$ cat src/rtl/isqrt_reconstruct.sv
// Rebuilds a radicand from a square-root result: RADICAND = ROOT*ROOT + REM, flags illegal remainders.
// Latency: W cycles from accept to OUT_VALID (one root bit per clock, shift-add); initiation interval W+2.
// Backpressure: result held in DONE until OUT_READY; IN_READY only in IDLE, so no input accepted meanwhile.
module isqrt_reconstruct #(
    parameter int W = 16
) (
    input  logic             CLK,
    input  logic             RESET,
    input  logic             IN_VALID,
    output logic             IN_READY,
    input  logic [W-1:0]     ROOT,
    input  logic [W:0]       REM,
    output logic             OUT_VALID,
    input  logic             OUT_READY,
    output logic [2*W-1:0]   RADICAND,
    output logic             ERR
);

    localparam int CW = $clog2(W);
    typedef logic [CW-1:0] step_t;
    localparam step_t LAST_STEP = step_t'(W - 1);

    typedef enum logic [1:0] {
        IDLE = 2'd0,
        MUL  = 2'd1,
        DONE = 2'd2
    } state_t;

    state_t           state;
    state_t           state_nxt;
    step_t            step;
    logic [W-1:0]     mplier;
    logic [2*W-1:0]   mcand;
    logic [2*W-1:0]   acc;
    logic [2*W-1:0]   partial;
    logic             err_r;
    logic             accept;
    logic             legal_rem_bound_exceeded;

    // Handshake strobes are pure state decodes, so no input reaches IN_READY/OUT_VALID combinationally.
    assign IN_READY  = (state == IDLE);
    assign OUT_VALID = (state == DONE);
    assign accept    = IN_VALID && (state == IDLE);

    // A legal remainder never exceeds 2*ROOT; compare at W+1 bits so the doubled root cannot overflow.
    assign legal_rem_bound_exceeded = (REM > {ROOT, 1'b0});

    // Partial product for the current root bit: the multiplicand shifted into that bit's weight.
    always_comb begin
        partial = '0;
        if (mplier[step]) begin
            partial = mcand << step;
        end
    end

    // State register; reset aborts any in-flight multiply.
    always_ff @(posedge CLK or posedge RESET) begin
        if (RESET) begin
            state <= IDLE;
        end else begin
            state <= state_nxt;
        end
    end

    // Next-state decode: accept in IDLE, W multiply steps, hold in DONE until consumed.
    always_comb begin
        state_nxt = state;
        case (state)
            IDLE: begin
                if (IN_VALID) begin
                    state_nxt = MUL;
                end
            end
            MUL: begin
                if (step == LAST_STEP) begin
                    state_nxt = DONE;
                end
            end
            DONE: begin
                if (OUT_READY) begin
                    state_nxt = IDLE;
                end
            end
            default: state_nxt = IDLE;
        endcase
    end

    // Datapath: load operands and seed the accumulator with REM, then add one partial product per step.
    always_ff @(posedge CLK or posedge RESET) begin
        if (RESET) begin
            mplier <= '0;
            mcand  <= '0;
            acc    <= '0;
            step   <= '0;
            err_r  <= 1'b0;
        end else if (accept) begin
            mplier <= ROOT;
            mcand  <= {{W{1'b0}}, ROOT};
            acc    <= {{(W - 1){1'b0}}, REM};
            step   <= '0;
            err_r  <= legal_rem_bound_exceeded;
        end else if (state == MUL) begin
            // 2W-bit add; the single overflowing pair (all-ones root and remainder) wraps to zero.
            acc  <= acc + partial;
            step <= step + step_t'(1);
        end
    end

    // Result comes straight from registers, so it stays stable for as long as DONE is held.
    assign RADICAND = acc;
    assign ERR      = err_r;

endmodule

$ cat config.mk
export PLATFORM = asap7
export DESIGN_NAME = isqrt_reconstruct
export DESIGN_NICKNAME = d
export VERILOG_FILES = /design/src/rtl/isqrt_reconstruct.sv
export SDC_FILE = /design/constraint.sdc
export NUM_CORES = 1
export LEC_CHECK = 0
export BUFFER_PORTS_ARGS = -buffer_cell BUFx2_ASAP7_75t_R
export CORE_ASPECT_RATIO = 1.1
export CORE_UTILIZATION = 45
export CORNER = TC
export DETAILED_ROUTE_END_ITERATION = 6
export PLACE_DENSITY = 0.73
export SYNTH_ARGS = -nofsm -noshare
export SYNTH_HDL_FRONTEND = slang
export SYNTH_SLANG_ARGS = --single-unit
$ cat constraint.sdc
# times in ps, capacitances in fF
create_clock -name CLK -period 1520 [get_ports CLK]
set_input_delay 304 -clock CLK [delete_from_list [all_inputs] [get_ports CLK]]
set_output_delay 304 -clock CLK [all_outputs]
set_load 3 [all_outputs]
[Word-level counts from Yosys, hierarchy flattened]
Cells that the tools add are included.
Word-level totals
  flip-flop bits (word level): 55
  latch bits: 0
  memory bits (writable): 0
  ROM bits: 0
  bits of input ports: 37
  output and inout port bits: 35
  word-level logic and storage cells: 31
  memories kept: 0
Operators by class
  add/sub/neg operators: 2
  multiply operators: 0
  divide/modulo/power cells: 0
  $lt $le $gt $ge: 2
  eq/ne operators: 6
  shifts and indexed selects: 1
  mux-type cells: 11
  bitwise gates (word level): 0
  reduce and logical (&&, ||, !) cells: 4
Operators by type and width (count)
  2-to-1 mux 32 bit: 3
  adder 32 bit: 1
  left shift 16 x 4 -> 32 bit: 1
  greater-than comparator 17 bit: 1
  2-to-1 mux 4 bit: 2
  2-to-1 mux 2 bit: 3
  case mux 2 bit (3 select lines): 1
  less-than comparator 4 x 5 -> 1 bit, second input constant: 1
  adder 4 x 1 -> 4 bit, second input constant: 1
  binary-select mux 1 bit (select 4 bit): 1
  equality test 4 bit, second input constant: 1
  inequality test 2 bit, second input constant: 2
  AND reduction 3 bit: 1
  equality test 2 x 1 -> 1 bit, second input constant: 1
  equality test 2 bit, second input constant: 1
  zero test 2 bit: 1
  inequality test 2 x 1 -> 1 bit, second input constant: 1
  nonzero test 2 bit: 1
  logical AND 1 bit: 1
  2-to-1 mux 1 bit: 1

[Logic depth before layout (Yosys ltp)]
Gate-level depths: netlist (run 1).
  depth in word-level cells: 6
  depth in mapped cells: 19
  mapped depth without buffers: 16

[Least setup slack after synthesis (run 1)]
No wires, ideal clock.
  path type: reg-to-reg
  start: register step[0]
  end: register acc[16] (netlist: RADICAND[16])
  library setup time: 19.1 ps
  data arrival time: 599.0 ps
  required time: 1500.9 ps
  slack: 901.9 ps
  cell stages (with the launch flop): 19
  path buffers: 3
  clock period less this slack: 618.1 ps
  cells stage by stage: DFFASRHQNx1 BUFx6f BUFx3 AO21x1 AO32x1 OA21x2 BUFx2 NAND2x1 FAx1 OA211x2 MAJx2 AND2x2 OR3x1 AO32x1 AO21x2 AO21x1 XNOR2x2 XNOR2x1 AO21x1
On the way
  word-level cells in the longest chain between the ends: 6
  elaborated cells between the ends (all ways): 7
  those cells by class: 1 x add/sub; 1 x shift; 5 x mux
RTL lines
  start: declaration: RTL line 31  | step_t step;
  start signal: assignment: RTL line 105  | step <= step + step_t'(1);
  binary-select mux 1 bit (select 4 bit): RTL line 51  | if (mplier[step]) begin
  2-to-1 mux 1 bit (not written as such): RTL line 51
  2-to-1 mux 32 bit *: RTL line 51
  adder 32 bit *: RTL line 104  | acc <= acc + partial;
  2-to-1 mux 32 bit *: RTL line 102  | end else if (state == MUL) begin
  2-to-1 mux 32 bit *: RTL line 96  | end else if (accept) begin
  end signal: assignment: RTL line 99  | acc <= {{(W - 1){1'b0}}, REM};
  end signal: assignment: RTL line 104
  end: declaration: RTL line 34  | logic [2*W-1:0] acc;
Every way passes the cells marked *; elsewhere a longest branch is shown, timed or not. The select of a mux whose other input is x is not followed.
A chain may end at the register's enable or synchronous reset.

[Worst setup path in the final report (run 1)]
  start: register step[1]
  end: register acc[16] (netlist: RADICAND[16])
Same word-level chain as after synthesis.

==> results of run 1 <==
-- critical path: cells and delay by family, from the launching register on --
family / cells / cell delay (ps)
buf+inv: 2 / 127
xor+xnor: 2 / 54
flops: 1 / 62
compound gates: 7 / 287
fa+ha+maj: 2 / 64
simple gates: 4 / 138
-- final cells by class --
type                    instances  share of cell area (%)
well taps                     128                   2.788
inverters                      85                   2.821
repair buffers                 79                   4.389
flip-flops and latches         55                   15.58
clock inverters                 3                  0.4357
clock buffers                   5                  0.3812
multi-input cells             859                   71.81
tie cells                      55                   1.797
-- cells in the final DEF (no fill, tap or decap), types with 5 or more instances in the layout --
master       count
NAND2x1         84
INVx1           82
AO21x1          82
OA21x2          80
BUFx2           71
AND2x2          68
OA211x2         62
DFFASRHQNx1     55
TIEHIx1         55
AND3x1          48
XNOR2x2         46
OR3x1           45
AO32x1          43
NOR2x1          38
OAI21x1         30
OR2x2           28
AND4x1          20
MAJx2           20
AOI22x1         20
AO22x1          15
AO221x1         12
AOI21x1         11
NOR3x1          11
AO211x2         10
AOI211x1         9
OR4x1            9
NAND3x1          8
BUFx3            8
OA22x2           7
AND5x1           5
AO31x2           5
XOR2x2           5
BUFx4            5
-- metal layers --
metal / GRT usage, % / vias up
M3: 25.09 / 900
M6: 0 / 0
M2: 26.40 / 6043
M5: 3.271 / 2
M4: 1.964 / 102
M7: 0 / -
M1: - / 4040
-- cell families after synthesis --
family / count (synthesis)
adder cells (fa/ha/maj): 21
buffers and inverters: 153
flip-flops: 55
XOR/XNOR: 55
AND/OR/NAND/NOR: 373
AO/OA/AOI/OAI: 410
other: 1
-- registers in the layout (all words and copies together) (netlist names) --
name	flops
ERR	1
step	4
RADICAND	32
state	2
mplier	16
-- final timing paths --
kind	from	end	slack, ps	cells past startpoint
worst min-delay path	ERR$_DFFE_PP0P_	ERR$_DFFE_PP0P_	69	2
min in group asynchronous	RESET	RADICAND[31]$_DFFE_PP0P_	283	3
worst min register to register	ERR$_DFFE_PP0P_	ERR$_DFFE_PP0P_	69	2
worst max-delay path	step[1]$_DFFE_PP0P_	RADICAND[16]$_DFFE_PP0P_	734	17
max in group asynchronous	RESET	RADICAND[8]$_DFFE_PP0P_	1186	3
worst max register to register	step[1]$_DFFE_PP0P_	RADICAND[16]$_DFFE_PP0P_	734	17
-- through the flow --
step / hold WS (ps) / cell area, sq um / instances
after floorplan: 72.96 / 129.1 / 1122
after global routing: 72.94 / 133.9 / 1269
after detailed placement: 70.46 / 132.8 / 1261
after global placement: 70.06 / 132.8 / 1261
after CTS: 69.15 / 133.9 / 1269
final: 68.79 / 133.9 / 1269
==> flow_summary.yaml, run 1 <==
detailed_routing:
  highest_layer: "M6"
  wl_mm: 3.506
  wl_m4_microns: 393
  drc: 0
  vias_per_cell: 8.737
  drt-pass1-iter-count: 4
  drtAntennaViolNets: 0
  drt_iter0_markers: 283
  wl_m3_mm: 1.786
  wl_m2_mm: 1.183
  num_vias: 11090
  wire_per_inst_microns: 2.763
yosys:
  synth_area_leaders: "DFFASRHQNx1 (16%), OA21x2 (6.4%), XNOR2x2 (5.8%)"
  ys_types: 55
  ys.flop_type: "DFFASRHQNx1"
  synth-simple-area-share_pct: 27.75
  postSynth.asyncResetShare_pct: 100.0
  synth_comb_area_leader: "compound AO/OA/AOI/OAI gates"
  synth_xor_area_share_pct: 7.006
  synthesis.area_sq_um: 126.7
  synthCells: 1068
  ys_seq_area_share_pct: 16.45
  synth_top_area_cell: "DFFASRHQNx1"
  avgSynthCellArea_sq_um: 0.1187
  ys_ff_latch: 55
  yosysMostFrequentCell: "NAND2x1"
  synth_top_area_share_pct: 16.45
  synth_compound_gate_area_share_pct: 38.86
  synth_top_cells_by_count: "NAND2x1 (84), INVx1 (83), AO21x1 (82)"
  synthAdderAreaFrac_pct: 2.232
  yosys_warnings: 1
sta:
  fin_crit_ps: 786.0
  maxSlewViolCount: 0
  rsz0062_at_grt: "false"
  fin_tns_setup_ps: 0
  finalSetupViolCount: 0
  hold_viol: 0
  tightest_slew_ps: 201.0
  period_share_pct: 51.71
  max_freq_mhz: 1272
  max-slew-margin-rel_pct: 37.18
  worst_slack_ps: 734.0
  fin_worst_skew_ps: 6.522
status:
  status: "finished clean"
clock_tree:
  cts_buffers: 5
  ctsHoldBuffers: 0
  cts_setup_buffers: 0
  clock_tree.htree_level_count: 2
  cts-root-buf: "BUFx4"
  cts.clk_slew.worst_paths_ps: 40
  cts_buffer_depth: 2
  post_cts_resized: 0
  cts_tree: "done"
  clock-sinks: 55
  clkLatencyLatePin_ps: 67
critical_path:
  endpoint_kind: "register"
  path_max_fanout: 70
  cp_cell_sequence: "BUFx3 > INVx2 > AND2x2 > AO32x1 > OA21x2 > NAND2x1 > FAx1 > OA211x2 > MAJx2 > AND2x2 > OR3x1 > AO32x1 > AO21x2 > AO21x1 > XNOR2x2 > XNOR2x1 > AO21x1"
  cp.required_ps: 1569
  cp.arrival_ps: 835
  worstSetupPathType: "reg2reg"
  crit_path_start_kind: "register"
  critPathMaxStageDelay_ps: 76
  cp_slowest_cell: "BUFx3"
global_routing:
  grt_pass1_vias: 9723
  overflow: 0
  grt_max_degree: 71
  grtUsageTotal_pct: 11.75
  grt_pass1_wl_mm: 5.275
floorplan:
  die_area_sq_um: 352.8
  die_x_microns: 18.00
  rows: 64
  core_sq_um: 275.3
  die_h_microns: 19.60
  initial_core_util_pct: 46.04
  io_pins: 72
job:
  max-cap-violations: 0
placement:
  globalplace.congestion: 0.6298
  post-dp-hpwl_mm: 2.697
  pre_cts_slack_ps: 766.9
  port_buffers: 71
cells_and_area:
  post_route_cells_drive_above_1_share_pct: 39.09
  multiInputGateArea_sq_um: 96.13
  seq_area_sq_um: 20.85
  diodes: 0
  fill_cells: 1508
  num-nets-final: 1178
  areaGrowthSynthToFinish_pct: 5.614
  post-route-util_pct: 48.63
worst_hold_path:
  hold_path_class: "reg2reg"
Power of run 1 is not shown: default switching activity piles up to over one toggle a cycle in this logic, so the estimate is an artifact.
==> run 2: changes to the inputs <==
--- a/config.mk
+++ b/config.mk
@@ -10,7 +10,7 @@
 export CORE_UTILIZATION = 45
 export CORNER = TC
 export DETAILED_ROUTE_END_ITERATION = 6
-export PLACE_DENSITY = 0.73
+export PLACE_DENSITY = 0.76
 export SYNTH_ARGS = -nofsm -noshare
 export SYNTH_HDL_FRONTEND = slang
 export SYNTH_SLANG_ARGS = --single-unit
==> constraint.sdc (replaced) <==
# times in ps, capacitances in fF
create_clock -name CLK -period 690 [get_ports CLK]
set_input_delay 138 -clock CLK [delete_from_list [all_inputs] [get_ports CLK]]
set_output_delay 138 -clock CLK [all_outputs]
set_load 3 [all_outputs]
==> flow_summary.yaml, run 2 (same netlist as run 1, synthesis figures left out) <==
critical_path:
  cp.required_ps: 740
  crit_path_start_kind: "register"
  path_max_fanout: 26
  endpoint_kind: "register"
  r2r_slack_ps: 35
  worstRegToRegCells: 16
  critPathMaxStageDelay_ps: 105
  cp.arrival_ps: 705
  worstSetupPathType: "reg2reg"
  cp_slowest_cell: "DFFASRHQNx1"
  regToRegEndpoint: "RADICAND[16]$_DFFE_PP0P_"
  r2r-start: "step[0]$_DFFE_PP0P_"
  cp_cell_sequence: "INVx3 > NAND2x1 > AO32x1 > OA21x2 > NAND2x1 > FAx1 > OA211x2 > MAJx2 > AND2x2 > OR3x1 > AO32x1 > AO21x2 > AO21x1 > XNOR2x2 > XNOR2x1 > AO21x1"
clock_tree:
  clock_tree.htree_level_count: 2
  clock-sinks: 55
  post_cts_resized: 0
  cts_setup_buffers: 0
  cts-root-buf: "BUFx4"
  clkLatencyLatePin_ps: 66
  cts.clk_slew.worst_paths_ps: 36
  cts_buffers: 5
  cts_tree: "done"
  cts_buffer_depth: 2
  ctsHoldBuffers: 0
sta:
  max_freq_mhz: 1527
  fin_tns_setup_ps: 0
  fin_crit_ps: 654.8
  period_share_pct: 94.90
  tightest_slew_ps: 229.9
  max-slew-margin-rel_pct: 28.17
  finalSetupViolCount: 0
  maxSlewViolCount: 0
  hold_viol: 0
  rsz0062_at_grt: "false"
  fin_worst_skew_ps: 6.588
detailed_routing:
  wl_mm: 3.514
  wire_per_inst_microns: 2.750
  num_vias: 11240
  drtAntennaViolNets: 0
  vias_per_cell: 8.793
  drt-pass1-iter-count: 4
  drc: 0
  drt_iter0_markers: 334
floorplan:
  rows: 64
  core_sq_um: 275.3
  initial_core_util_pct: 46.04
  die_area_sq_um: 352.8
  io_pins: 72
  die_x_microns: 18.00
  die_h_microns: 19.60
global_routing:
  grtUsageTotal_pct: 11.65
  overflow: 0
  grt_pass1_vias: 9688
  grt_pass1_wl_mm: 5.258
  grt_max_degree: 56
cells_and_area:
  final_cell_mix: "NAND2x1 (84), INVx1 (82), AO21x1 (82)"
  diodes: 0
  areaGrowthSynthToFinish_pct: 6.212
  largest_reg_flops: 32
  num-nets-final: 1187
  final_common_cell: "NAND2x1"
  post_route_cells_drive_above_1_share_pct: 39.57
placement:
  globalplace.congestion: 0.6364
  post-dp-hpwl_mm: 2.722
  port_buffers: 71
worst_hold_path:
  hold_path_class: "reg2reg"
  min_delay_path_depth: 2
  hp-start: "ERR$_DFFE_PP0P_"
  min_to: "ERR$_DFFE_PP0P_"
status:
  status: "finished clean"
job:
  max-cap-violations: 0
==> run 2: cell types whose count changed in the layout (fill, tap and decap cells not counted) <==
cell / before / now
INVx8: 1 / 0
CKINVDCx5p33: 1 / 0
BUFx3: 8 / 17
CKINVDCx6p67: 0 / 1
INVx4: 0 / 1
==> run 2: worst max-delay path: cells and delay by family (launching register included) <==
family,cells,cell delay [ps]
DFF,1,105
AOI/OAI and AO/OA,7,264
buffers and inverters,1,57
xor gates and xnor gates,2,54
and+or+nand+nor,4,96
adders and majority gates,2,59
==> run 2: worst max-delay path by stage <==
stage	endpoint	slack (ps)	from
after CTS	RADICAND[16]$_DFFE_PP0P_	43	step[0]$_DFFE_PP0P_
final	RADICAND[16]$_DFFE_PP0P_	35	step[0]$_DFFE_PP0P_
after global placement	RADICAND[16]$_DFFE_PP0P_	53	step[0]$_DFFE_PP0P_
after global routing	RADICAND[16]$_DFFE_PP0P_	20	step[0]$_DFFE_PP0P_
after detailed placement	RADICAND[16]$_DFFE_PP0P_	46	step[0]$_DFFE_PP0P_
after floorplan	RADICAND[16]$_DFFE_PP0P_	72	step[0]$_DFFE_PP0P_
==> run 2: final cells by class <==
cell class / instances / area [sq um]
Clock inverter: 3 / 0.5540
Tap cell: 128 / 3.732
Timing Repair Buffer: 88 / 6.663
Tie cell: 55 / 2.406
Multi-Input combinational cell: 859 / 96.13
Fill cell: 1481 / 140.7
Inverter: 85 / 3.776
Clock buffer: 5 / 0.5103
Sequential cell: 55 / 20.85
==> run 2: routing by layer <==
metal | part of all wire, % | global-route usage (%) | vias to the layer above | wire [microns]
M1 | - | - | 4057 | -
M2 | 34 | 26.58 | 6171 | 1191
M3 | 51 | 24.78 | 924 | 1796
M4 | 11 | 1.864 | 84 | 404
M5 | 3.4 | 3.010 | 2 | 119
M6 | 0.057 | 0 | 0 | 2
M7 | 0 | 0 | - | 0
==> run 2: metrics by stage <==
| stage | area [sq um] | util, % | instances | hold slack [ps] | setup WS, ps |
|---|---|---|---|---|---|
| after floorplan | 129.1 | - | 1122 | 72.96 | 71.89 |
| after global placement | 133.6 | 48.52 | 1270 | 70.50 | 52.87 |
| after detailed placement | 133.6 | 48.52 | 1270 | 72.20 | 45.90 |
| after CTS | 134.6 | 48.90 | 1278 | 71.12 | 42.93 |
| after global routing | 134.6 | 48.90 | 1278 | 73.00 | 19.80 |
| final | 134.6 | 48.90 | 1278 | 70.53 | 35.17 |
Power of run 2 is left out for the same reason.
==> run 3: changes to the inputs <==
--- a/config.mk
+++ b/config.mk
@@ -10,7 +10,7 @@
 export CORE_UTILIZATION = 45
 export CORNER = TC
 export DETAILED_ROUTE_END_ITERATION = 6
-export PLACE_DENSITY = 0.76
+export PLACE_DENSITY = 0.73
 export SYNTH_ARGS = -nofsm -noshare
 export SYNTH_HDL_FRONTEND = slang
 export SYNTH_SLANG_ARGS = --single-unit
==> constraint.sdc (replaced) <==
# times in ps, capacitances in fF
create_clock -name CLK -period 740 [get_ports CLK]
set_input_delay 148 -clock CLK [delete_from_list [all_inputs] [get_ports CLK]]
set_output_delay 148 -clock CLK [all_outputs]
set_load 3 [all_outputs]
==> flow_summary.yaml, run 3 (same netlist as run 1, synthesis figures left out) <==
global_routing:
  grt_max_degree: 56
  grt_pass1_vias: 9573
  grt_pass1_wl_mm: 5.232
  grtUsageTotal_pct: 11.68
  overflow: 0
critical_path:
  worstSetupPathType: "reg2reg"
  r2r-start: "step[0]$_DFFE_PP0P_"
  worstRegToRegCells: 17
  cp_cell_sequence: "BUFx3 > INVx3 > NAND2x1 > AO32x1 > OA21x2 > NAND2x1 > FAx1 > OA211x2 > MAJx2 > AND2x2 > OR3x1 > AO32x1 > AO21x2 > AO21x1 > XNOR2x2 > XNOR2x1 > AO21x1"
  crit_path_start_kind: "register"
  r2r_slack_ps: 76
  cp.required_ps: 790
  cp_slowest_cell: "DFFASRHQNx1"
  cp_num_buf_inv: 2
  endpoint_kind: "register"
  critical-path-top-delay-family: "compound AO/OA/AOI/OAI gates"
  path_max_fanout: 21
  cp.arrival_ps: 714
  regToRegEndpoint: "RADICAND[16]$_DFFE_PP0P_"
  critPathMaxStageDelay_ps: 123
sta:
  tightest_slew_ps: 188.3
  fin_worst_skew_ps: 7.494
  period_share_pct: 89.76
  hold_viol: 0
  finalSetupViolCount: 0
  max_freq_mhz: 1506
  fin_crit_ps: 664.2
  fin_tns_setup_ps: 0
  max-slew-margin-rel_pct: 41.15
  rsz0062_at_grt: "false"
  maxSlewViolCount: 0
clock_tree:
  cts_buffers: 5
  clkLatencyLatePin_ps: 66
  cts.clk_slew.worst_paths_ps: 36
  cts_tree: "done"
  clock-sinks: 55
  post_cts_resized: 0
  cts-root-buf: "BUFx4"
  clock_tree.htree_level_count: 2
  ctsHoldBuffers: 0
  cts_buffer_depth: 2
  cts_setup_buffers: 0
worst_hold_path:
  hp-start: "ERR$_DFFE_PP0P_"
  min_to: "ERR$_DFFE_PP0P_"
  min_delay_path_depth: 2
  hold_path_class: "reg2reg"
cells_and_area:
  diodes: 0
  num-nets-final: 1187
  largest_reg_flops: 32
  final_common_cell: "NAND2x1"
  post-route-util_pct: 48.92
  fin_area_sq_um: 134.7
  final_cells: 1278
  post_route_cells_drive_above_1_share_pct: 39.57
  areaGrowthSynthToFinish_pct: 6.246
  final_cell_mix: "NAND2x1 (84), INVx1 (82), AO21x1 (82)"
detailed_routing:
  wl_m2_mm: 1.192
  wl_m4_microns: 366
  wl_m3_mm: 1.850
  num_vias: 11250
  vias_per_cell: 8.804
  drt-pass1-iter-count: 4
  highest_layer: "M5"
  drtAntennaViolNets: 0
  drt_iter0_markers: 341
  wire_per_inst_microns: 2.749
  drc: 0
  wl_mm: 3.513
floorplan:
  die_x_microns: 18.00
  rows: 64
  io_pins: 72
  die_h_microns: 19.60
  initial_core_util_pct: 46.04
  die_area_sq_um: 352.8
  core_sq_um: 275.3
placement:
  dp_cells: 1270
  place_area_sq_um: 133.6
  post-dp-hpwl_mm: 2.725
  port_buffers: 71
  globalplace.congestion: 0.6208
job:
  max-cap-violations: 0
status:
  status: "finished clean"
[run 3: worst reg2reg max path, stage delays in order, from the launching register on]
cell         delay, ps
DFFASRHQNx1        123
BUFx3               47
INVx3               10
NAND2x1              8
AO32x1              50
OA21x2              37
NAND2x1             19
FAx1                31
OA211x2             49
MAJx2               28
AND2x2              21
OR3x1               39
AO32x1              42
AO21x2              39
AO21x1              33
XNOR2x2             33
XNOR2x1             21
AO21x1              20
[run 3: layout make-up]
| cell class | count | area (sq um) |
|---|---|---|
| Clock buffer | 5 | 0.5103 |
| Clock inverter | 3 | 0.5395 |
| Fill cell | 1494 | 140.6 |
| Inverter | 85 | 3.776 |
| Multi-Input combinational cell | 859 | 96.13 |
| Sequential cell | 55 | 20.85 |
| Tap cell | 128 | 3.732 |
| Tie cell | 55 | 2.406 |
| Timing Repair Buffer | 88 | 6.721 |
[run 3: metrics by stage]
stage               worst slack [ps]  hold slack, ps
floorplan                      121.9           72.96
global placement               94.67           69.92
detailed placement             85.31           70.24
CTS                            83.87           69.12
global route                   61.44           74.12
finish                         75.81           68.75
[run 3: metal layers]
metal / global-route usage [%] / up-vias
M1: - / 4058
M3: 25.31 / 851
M2: 26.16 / 6259
M4: 2.142 / 84
M5: 2.612 / 0
M6: 0 / 0
M7: 0 / -
[run 3: worst max-delay path by stage]
stage / from / to / slack (ps) / depth (start not counted)
floorplan: step[0]$_DFFE_PP0P_ / RADICAND[16]$_DFFE_PP0P_ / 122 / 18
global placement: step[0]$_DFFE_PP0P_ / RADICAND[16]$_DFFE_PP0P_ / 95 / 17
detailed placement: step[0]$_DFFE_PP0P_ / RADICAND[16]$_DFFE_PP0P_ / 85 / 17
CTS: step[0]$_DFFE_PP0P_ / RADICAND[16]$_DFFE_PP0P_ / 84 / 17
global route: step[0]$_DFFE_PP0P_ / RADICAND[16]$_DFFE_PP0P_ / 61 / 17
finish: step[0]$_DFFE_PP0P_ / RADICAND[16]$_DFFE_PP0P_ / 76 / 17
Power of run 3 is left out for the same reason.
